### config.mk
export PLATFORM = asap7
export DESIGN_NAME = elevator_ctrl_fsm
export DESIGN_NICKNAME = d
export VERILOG_FILES = /design/src/rtl/elevator_pkg.sv /design/src/rtl/elevator_req_reg.sv /design/src/rtl/elevator_ctrl_fsm.sv
export SDC_FILE = /design/constraint.sdc
export NUM_CORES = 1
export LEC_CHECK = 0
export ABC_AREA = 1
export BUFFER_PORTS_ARGS = -buffer_cell BUFx3_ASAP7_75t_R
export CORE_MARGIN = 3
export CORE_UTILIZATION = 30
export CORNER = TC
export DETAILED_ROUTE_END_ITERATION = 7
export HOLD_SLACK_MARGIN = 5.0
export PLACE_DENSITY_LB_ADDON = 0.08
export SYNTH_ARGS = -nofsm -noshare
export SYNTH_HDL_FRONTEND = slang
export SYNTH_SLANG_ARGS = --single-unit
### constraint.sdc
# times in ps, capacitances in fF
create_clock -name clk -period 240 [get_ports clk]
set_input_delay 24 -clock clk [delete_from_list [all_inputs] [get_ports clk]]
set_output_delay 24 -clock clk [all_outputs]
set_load 2 [all_outputs]
### src/rtl/elevator_pkg.sv
// Shared definitions for the elevator datapath: state bus encoding and floor geometry.
// The floor counter decodes the same IDLE/MOVE_UP/MOVE_DOWN/DOOR_OPEN values.
package elevator_pkg;

  localparam int FLOOR_W    = 2;
  localparam int NUM_FLOORS = 4;

  localparam logic [1:0] IDLE      = 2'b00;
  localparam logic [1:0] MOVE_UP   = 2'b01;
  localparam logic [1:0] MOVE_DOWN = 2'b10;
  localparam logic [1:0] DOOR_OPEN = 2'b11;

  typedef enum logic [1:0] {
    ST_IDLE      = IDLE,
    ST_MOVE_UP   = MOVE_UP,
    ST_MOVE_DOWN = MOVE_DOWN,
    ST_DOOR_OPEN = DOOR_OPEN
  } state_e;

  function automatic logic [NUM_FLOORS-1:0] floor_onehot(input logic [FLOOR_W-1:0] f);
    return NUM_FLOORS'(1) << f;
  endfunction

endpackage

### src/rtl/elevator_req_reg.sv
// Outstanding call register with set/clear logic and the position-relative reductions
// (requests above, below and at the current floor) used by the controller.
module elevator_req_reg
  import elevator_pkg::*;
(
  input  logic                  clk,
  input  logic                  reset_n,
  input  logic [NUM_FLOORS-1:0] floor_req_i,
  input  logic [FLOOR_W-1:0]    curr_floor_i,
  input  logic                  clr_en_i,
  output logic [NUM_FLOORS-1:0] pending_o,
  output logic                  above_o,
  output logic                  below_o,
  output logic                  here_o
);

  logic [NUM_FLOORS-1:0] pending_q, pending_d;
  logic [NUM_FLOORS-1:0] clr_mask, above_mask, below_mask;

  // Clear beats set so a call at the serviced floor is absorbed, never latched.
  always_comb begin
    clr_mask   = clr_en_i ? floor_onehot(curr_floor_i) : '0;
    pending_d  = (pending_q | floor_req_i) & ~clr_mask;
    above_mask = '0;
    below_mask = '0;
    for (int i = 0; i < NUM_FLOORS; i++) begin
      above_mask[i] = (i > int'(curr_floor_i));
      below_mask[i] = (i < int'(curr_floor_i));
    end
  end

  always_ff @(posedge clk) begin
    if (!reset_n) begin
      pending_q <= '0;
    end else begin
      pending_q <= pending_d;
    end
  end

  assign pending_o = pending_q;
  assign above_o   = |(pending_q & above_mask);
  assign below_o   = |(pending_q & below_mask);
  assign here_o    = pending_q[curr_floor_i] | floor_req_i[curr_floor_i];

endmodule

### src/rtl/elevator_ctrl_fsm.sv
// Elevator master controller: SCAN motion decisions, door dwell timer and direction
// preference. Floor count is fixed by elevator_pkg to match the 2-bit floor bus.
module elevator_ctrl_fsm
  import elevator_pkg::*;
#(
  parameter int DOOR_TIME = 100,
  parameter int TIMER_W   = 7
) (
  input  logic                  clk,
  input  logic                  reset_n,
  input  logic [NUM_FLOORS-1:0] floor_req,
  input  logic [FLOOR_W-1:0]    curr_floor,
  output logic [1:0]            current_state,
  output logic                  door_open,
  output logic                  dir_up,
  output logic [NUM_FLOORS-1:0] pending_req
);

  localparam logic [TIMER_W-1:0] DWELL_LAST = TIMER_W'(DOOR_TIME - 1);
  localparam logic [FLOOR_W-1:0] TOP_FLOOR  = FLOOR_W'(NUM_FLOORS - 1);

  state_e                state_q, state_d;
  logic [TIMER_W-1:0]    timer_q, timer_d;
  logic                  dir_q, dir_d;
  logic                  door_q;
  logic [FLOOR_W-1:0]    prev_floor_q;
  logic [NUM_FLOORS-1:0] pending;
  logic                  above, below, here;
  logic                  arrived, clr_en;

  assign arrived = (curr_floor != prev_floor_q);
  assign clr_en  = (state_d == ST_DOOR_OPEN) || (state_q == ST_DOOR_OPEN);

  elevator_req_reg u_req_reg (
    .clk          (clk),
    .reset_n      (reset_n),
    .floor_req_i  (floor_req),
    .curr_floor_i (curr_floor),
    .clr_en_i     (clr_en),
    .pending_o    (pending),
    .above_o      (above),
    .below_o      (below),
    .here_o       (here)
  );

  always_comb begin
    state_d = state_q;
    dir_d   = dir_q;
    timer_d = timer_q;
    case (state_q)
      ST_IDLE: begin
        if (here) begin
          state_d = ST_DOOR_OPEN;
          timer_d = '0;
        end else if (above && (dir_q || !below)) begin
          state_d = ST_MOVE_UP;
          dir_d   = 1'b1;
        end else if (below) begin
          state_d = ST_MOVE_DOWN;
          dir_d   = 1'b0;
        end
      end
      // Stops are only considered on the cycle the floor bus changes, so a call at
      // the departure floor cannot hold the car in place.
      ST_MOVE_UP: begin
        if (arrived) begin
          if (pending[curr_floor]) begin
            state_d = ST_DOOR_OPEN;
            timer_d = '0;
          end else if (curr_floor == TOP_FLOOR) begin
            state_d = ST_IDLE;
          end
        end
      end
      ST_MOVE_DOWN: begin
        if (arrived) begin
          if (pending[curr_floor]) begin
            state_d = ST_DOOR_OPEN;
            timer_d = '0;
          end else if (curr_floor == '0) begin
            state_d = ST_IDLE;
          end
        end
      end
      ST_DOOR_OPEN: begin
        if (floor_req[curr_floor]) begin
          timer_d = '0;
        end else if (timer_q == DWELL_LAST) begin
          timer_d = '0;
          if (dir_q && above) begin
            state_d = ST_MOVE_UP;
          end else if (!dir_q && below) begin
            state_d = ST_MOVE_DOWN;
          end else if (above) begin
            state_d = ST_MOVE_UP;
            dir_d   = 1'b1;
          end else if (below) begin
            state_d = ST_MOVE_DOWN;
            dir_d   = 1'b0;
          end else begin
            state_d = ST_IDLE;
          end
        end else begin
          timer_d = timer_q + TIMER_W'(1);
        end
      end
      default: state_d = ST_IDLE;
    endcase
  end

  always_ff @(posedge clk) begin
    if (!reset_n) begin
      state_q      <= ST_IDLE;
      dir_q        <= 1'b1;
      timer_q      <= '0;
      door_q       <= 1'b0;
      prev_floor_q <= curr_floor;
    end else begin
      state_q      <= state_d;
      dir_q        <= dir_d;
      timer_q      <= timer_d;
      door_q       <= (state_d == ST_DOOR_OPEN);
      prev_floor_q <= curr_floor;
    end
  end

  assign current_state = state_q;
  assign door_open     = door_q;
  assign dir_up        = dir_q;
  assign pending_req   = pending;

endmodule

==> results.md, run 1 <==
- Buffer levels on the longest clock path: 2
- Vias in the first global route: 1,391
- Worst-Margin Slew: just under 70 ps
- Fillcell total: between 300 and 400
- Row count: 28
- Mapped Nets: roughly 170
- Clock Skews: roughly 3.4 ps
- Buffers on Ports: 15
- Ys Warns: 1
- Syn avg cell area: 0.120 um2
- GRT Util Overall: under 10%
- Routed vias: ~1,400
- CTS tree: built
- GRT overflow: 0
- Share of post-route cells with drive strength above 1: about 37%
- # H-tree levels: 1
- Die X: 14 um
- Post-synthesis register bit count: 17
- Post-Route WL: approximately 380 um
- Worst skew pair latency: 47 ps
- Hold Fails Final Rpt: 0
- Non-Filler Instances: 265
- RePlAce Congestion: ~0.55
- Drt wl/cell: 1.44 um
- Crit path DAT: 266 ps
- Layout area overhead: 30.4%
- Design area: 25.0 um2
- Slew Viols, Final: 0
- ANT nets after route: 0
- Slew headroom: about 79%
- Peak supply drop: approximately 2.1 mV
- First-pass GRT wire length: 644 um
- RSZ-0062 raised after global routing: true
- Cells after DPL: between 200 and 250
- Core ar.: 60.0 um2
- Initial Util: 32.0%
- Post-DP Area: around 23 um2
- Starting DRT DRC Count: 40
- Worst Setup Start Kind: register
- Number of distinct library cells after synthesis: 22
- Area of the multi-input gates: around 12 um2
- Pin count of the biggest net entering global routing: 11
- Pwr Density: around 11,000 nW/um2
- Reg clk slew, reported paths: between 30 and 40 ps
- Number of diodes: 0
- Die Span Y: around 14 um
- Post-Syn Area: 19.2 um2
- DRC viols: 0
- Total CTS buffers: 3
- Hold Crit Class: input port to register
- Leakage: about 21 nW
- Peak Freq: ~4300 MHz
- Fin crit share: between 90% and 100%
- CTS Sinks: 17
- Reg area: around 5.0 um2
- Die area: 196 um2
- Power, Total: 0.280 mW
- CP required: 275 ps
- Tmin final: about 230 ps
- Final hold slack: 15.6 ps
- Synthesized instance count: 160
- CP endpoint kind: register
- Final setup viols: 0
- Max Cap Viol: 0
- Nets: around 220
- Clock root cell: BUFx2
- Worst-path fanout max: 5
- Fin util: between 40% and 50%
- Hpwl dp: 326 um
- Critical path class: register to register
- Seq/Total Area, Yosys: between 20% and 30%
- Io pins: 16
- First-pass DRT Iterations: 2
- Vias/cell: ~5.2
- Run status: completed
-- state kept, by name, indices dropped and copies added, names as in the netlist --
register             cells
prev_floor_q             2
current_state            2
timer_q                  7
door_open                1
dir_up                   1
u_req_reg.pending_o      4
-- layer usage --
layer	global-route usage, %	up-vias	routed length [um]	part of all wire, %
M1	-	606	-	-
M2	5.73	718	164	43
M3	4.58	49	165	43
M4	1.35	10	40	10
M5	0.715	0	10	2.6
M6	0	0	0	0
M7	0	-	0	0
-- metrics by stage --
stage / setup slack, ps / TNS, ps
after detailed placement: 5.76 / 0
after floorplan: -8.05 / -45.8
after CTS: 4.87 / 0
after global placement: 5.67 / 0
after global routing: -3.42 / -3.42
final: 8.54 / 0
-- cell type report --
cell class	count	area share [%]
Multi-Input combinational cell	114	49.8
Sequential cell	17	19.8
Timing Repair Buffer	49	17.1
Tap cell	56	6.52
Inverter	25	5.07
Clock buffer	4	1.69
-- layout by cell type, fill, tap and decap left out, types with 4 or more instances in the layout --
master,n
NAND2x1,24
INVx1,16
OAI21x1,22
AND2x2,4
XOR2x2,6
AOI21x1,20
INVx2,6
NAND3x1,4
AO21x1,4
DFFHQNx1,17
NOR2x1,17
BUFx3,34
BUFx2,15
-- critical path: stages, from the launching register on --
cell and delay [ps]:
DFFHQNx1 67, INVx3 13, NAND2x2 11, AOI21x1 14, OR2x2 33, AOI21x1 28
BUFx6f 28, OAI21x1 11, AOI21x1 13
-- cell usage after synthesis --
cell type | number | area share (%)
XOR2x2 | 6 | 5.0
NOR2x1 | 17 | 7.7
AO21x1 | 4 | 1.8
INVx1 | 16 | 3.6
AND3x1 | 2 | 0.91
AOI211x1 | 1 | 0.91
BUFx12f | 1 | 1.4
OR2x2 | 2 | 0.91
OAI21x1 | 22 | 13
AND2x2 | 4 | 1.8
BUFx4f | 1 | 0.61
NOR2x2 | 2 | 1.5
INVx3 | 2 | 0.76
NAND2x2 | 2 | 1.5
AOI21x1 | 20 | 12
NAND2x1 | 24 | 11
BUFx2 | 2 | 0.76
INVx2 | 7 | 2.1
DFFHQNx1 | 17 | 26
OR3x1 | 1 | 0.46
NOR3x1 | 3 | 2.5
NAND3x1 | 4 | 3.3
-- power by group --
group	leakage (nW)	internal (mW)	switching [mW]
clock	0.512	0.0303	0.0299
sequential	3.81	0.0927	0.00615
combinational	16.9	0.0511	0.0701
-- repair_timing --
item | in CTS | in global routing
endpoints found under the setup margin | 0 | 11
resized for setup | 0 | 1
hold buffers | 12 | 0
setup buffers | 0 | 3
endpoints found under the hold margin | 8 | 0
-- cell families after synthesis --
| logic type | after synthesis | share of synthesized area [%] |
|---|---|---|
| DFF | 17 | 25.8 |
| and+or+nand+nor | 61 | 31.7 |
| xor gates and xnor gates | 6 | 5.01 |
| AOI/OAI and AO/OA | 47 | 28.2 |
| buffers and inverters | 29 | 9.26 |
-- path summary, 6_finish.rpt --
check / start / end / slack [ps] / cells after the start
worst max-delay path: u_req_reg.pending_o[1]$_SDFF_PN0_ / timer_q[4]$_SDFFE_PN0P_ / 9 / 8
worst min register to register: timer_q[6]$_SDFFE_PN0P_ / timer_q[6]$_SDFFE_PN0P_ / 72 / 3
worst max register to register: u_req_reg.pending_o[1]$_SDFF_PN0_ / timer_q[4]$_SDFFE_PN0P_ / 9 / 8
worst min-delay path: reset_n / timer_q[0]$_SDFFE_PN0P_ / 16 / 4
Note: power is estimated with default switching activity, not from simulation.
==> run 2: changes to the inputs <==
ABC_AREA = default   (was 1)
CAP_MARGIN = 30   (was default)
==> results.md, run 2 <==
- Post-synthesis async set-or-reset flop share: 0%
- Buffers on Ports: 15
- Hold Crit Class: input port to register
- Commonest non-fill, non-tap cell in the layout: BUFx3
- Peak supply drop: around 2.4 mV
- Most flop-heavy register: timer_q
- Power, Total: approximately 0.24 mW
- Most frequent cells after synthesis: 20 x INVx1, 17 x DFFHQNx1, 11 x AND2x2, 11 x OA211x2, 11 x OA21x2
- Clock root cell: BUFx2
- Worst-Margin Slew: ~57 ps
- Peak Freq: about 3900 MHz
- Hold Fails Final Rpt: 0
- Worst path cell trace: AND2x2 > AO21x1 > OA221x2 > OA221x2 > BUFx3 > OA21x2 > OA21x2
- Pwr Density: approximately 11,000 nW/um2
- Top Family by Delay on Critical Path: compound AO/OA/AOI/OAI gates
- Clock Skews: 3.36 ps
- Synthesized instance count: ~140
- Worst-path fanout max: 5
- Count leader, synth: INVx1
- Reg clk slew, reported paths: between 30 and 40 ps
- Die Span Y: around 13 um
- Cell taking the most area after synthesis: DFFHQNx1
- Final setup viols: 13
- Post-Syn Area: 16.9 um2
- Die area: ~180 um2
- Share of the synthesized area in the top cell type: 29.4%
- Total CTS buffers: 3
- Die X: about 13 um
- CP endpoint kind: register
- CP required: 288 ps
- Worst skew pair latency: between 40 and 50 ps
- Fin util: between 40% and 50%
- Commonest cells after routing, fill and taps aside: 42 x BUFx3, 18 x INVx1, 17 x DFFHQNx1
- Slew headroom: between 80% and 90%
- Crit-path slowest cell: DFFHQNx1
- Drt wl/cell: 1.56 um
- GRT overflow: 0
- Row count: 26
- Nets: between 150 and 200
- Run status: complete, but fails checks
- DRC viols: 0
- Buffers & Inverters on Critical Path: 1
- Prevailing post-synth register cell: DFFHQNx1
- Total setup buffers inserted after CTS: 0
- First-pass DRT Iterations: 2
- CTS tree: built
- Fin crit share: 106%
- RePlAce Congestion: between 0.5 and 0.6
- Syn avg cell area: 0.121 um2
- Max FFs per register: 7
- Leakage: 20.5 nW
- Crit path DAT: between 300 and 400 ps
- Routed vias: around 1,300
- Slew Viols, Final: 0
- RSZ-0062 raised after global routing: true
- Share of post-route cells with drive strength above 1: 54.0%
- Starting DRT DRC Count: 26
- # H-tree levels: 1
- Seq/Total Area, Yosys: between 20% and 30%
- CTS Sinks: 17
- GRT Util Overall: 2.61%
- Sum Neg Setup Slack: -127 ps
- Ys Warns: 1
- Initial Util: approximately a third
- Pin count of the biggest net entering global routing: 15
- Top post-synthesis cells by area: DFFHQNx1 29%, OA211x2 7.6%, OA21x2 6.7%
- Post-Route WL: 374 um
- Vias/cell: roughly 5.5
- Failing checks: negative setup slack
- Final worst slack: -15.4 ps
- Core ar.: ~52 um2
- Number of distinct library cells after synthesis: 26
- Tmin final: about 260 ps
- Hpwl dp: approximately 320 um
- Worst Setup Start Kind: register
- First-pass GRT wire length: 620 um
- Post-synthesis register bit count: 17
- Buffer levels on the longest clock path: 2
- Max Cap Viol: 0
- Fillcell total: about 280
- Io pins: 16
- Layout area overhead: 33.0%
- Number of diodes: 0
- Mapped Nets: roughly 150
- Vias in the first global route: about 1,300
- ANT nets after route: 0
- Max incr delay on CP: between 50 and 60 ps
- Critical path class: register to register
-- run 2: final timing paths --
| path | slack [ps] | start | depth (start not counted) | endpoint |
|---|---|---|---|---|
| worst max register to register | -15 | u_req_reg.pending_o[2]$_SDFF_PN0_ | 7 | timer_q[2]$_SDFFE_PN0P_ |
| worst min-delay path | 12 | floor_req[3] | 3 | u_req_reg.pending_o[3]$_SDFF_PN0_ |
| worst min register to register | 89 | timer_q[4]$_SDFFE_PN0P_ | 2 | timer_q[4]$_SDFFE_PN0P_ |
| worst max-delay path | -15 | u_req_reg.pending_o[2]$_SDFF_PN0_ | 7 | timer_q[2]$_SDFFE_PN0P_ |
-- run 2: area by class of cell --
cell class / count / area (um2) / area share, %
multi-input cells: 94 / 10.1 / 45.0
flip-flops and latches: 17 / 4.96 / 22.1
repair buffers: 51 / 4.55 / 20.3
well taps: 52 / 1.52 / 6.76
inverters: 21 / 1.02 / 4.55
clock buffers: 4 / 0.292 / 1.30
-- run 2: worst reg2reg max path, stage delays in order, from the launching register on --
cell,delay [ps]
DFFHQNx1,58
AND2x2,26
AO21x1,23
OA221x2,39
OA221x2,41
BUFx3,25
OA21x2,23
OA21x2,23
-- run 2: per-stage QoR --
stage	area [um2]	hold WS, ps	cells	worst slack [ps]
after floorplan	17.0	13.4	139	-30.1
after global placement	21.7	54.8	229	-16.0
after detailed placement	21.7	54.3	229	-18.6
after CTS	22.4	10.5	239	-16.1
after global routing	22.4	9.63	239	-23.3
final	22.4	12.1	239	-15.4
-- run 2: cell families after synthesis --
logic type / Yosys count / share of synthesized area (%)
simple gates: 47 / 25.1
flops: 17 / 29.4
compound gates: 45 / 32.9
buf+inv: 28 / 10.7
xor+xnor: 2 / 1.90
-- run 2: timing repair --
action                     CTS  global route
gates resized for setup      1             0
hold buffers                 6             0
hold endpoints to repair     7             0
setup endpoints to repair   13            14
pin swaps                    7             1
-- run 2: routing by layer --
metal / share of wire, % / track usage, % / up-vias / wire length (um)
M2: 44 / 5.64 / 696 / 165
M5: 1.6 / 0.444 / 0 / 6
M3: 43 / 4.67 / 38 / 160
M4: 11 / 2.01 / 5 / 42
M6: 0 / 0 / 0 / 0
M1: - / - / 583 / -
M7: 0 / 0 / - / 0
-- run 2: where the power goes --
| part | total (mW) | internal, mW | switching [mW] |
|---|---|---|---|
| Combinational | 0.0973 | 0.0544 | 0.0429 |
| Sequential | 0.0959 | 0.0905 | 0.00539 |
| Clock | 0.0443 | 0.0170 | 0.0273 |
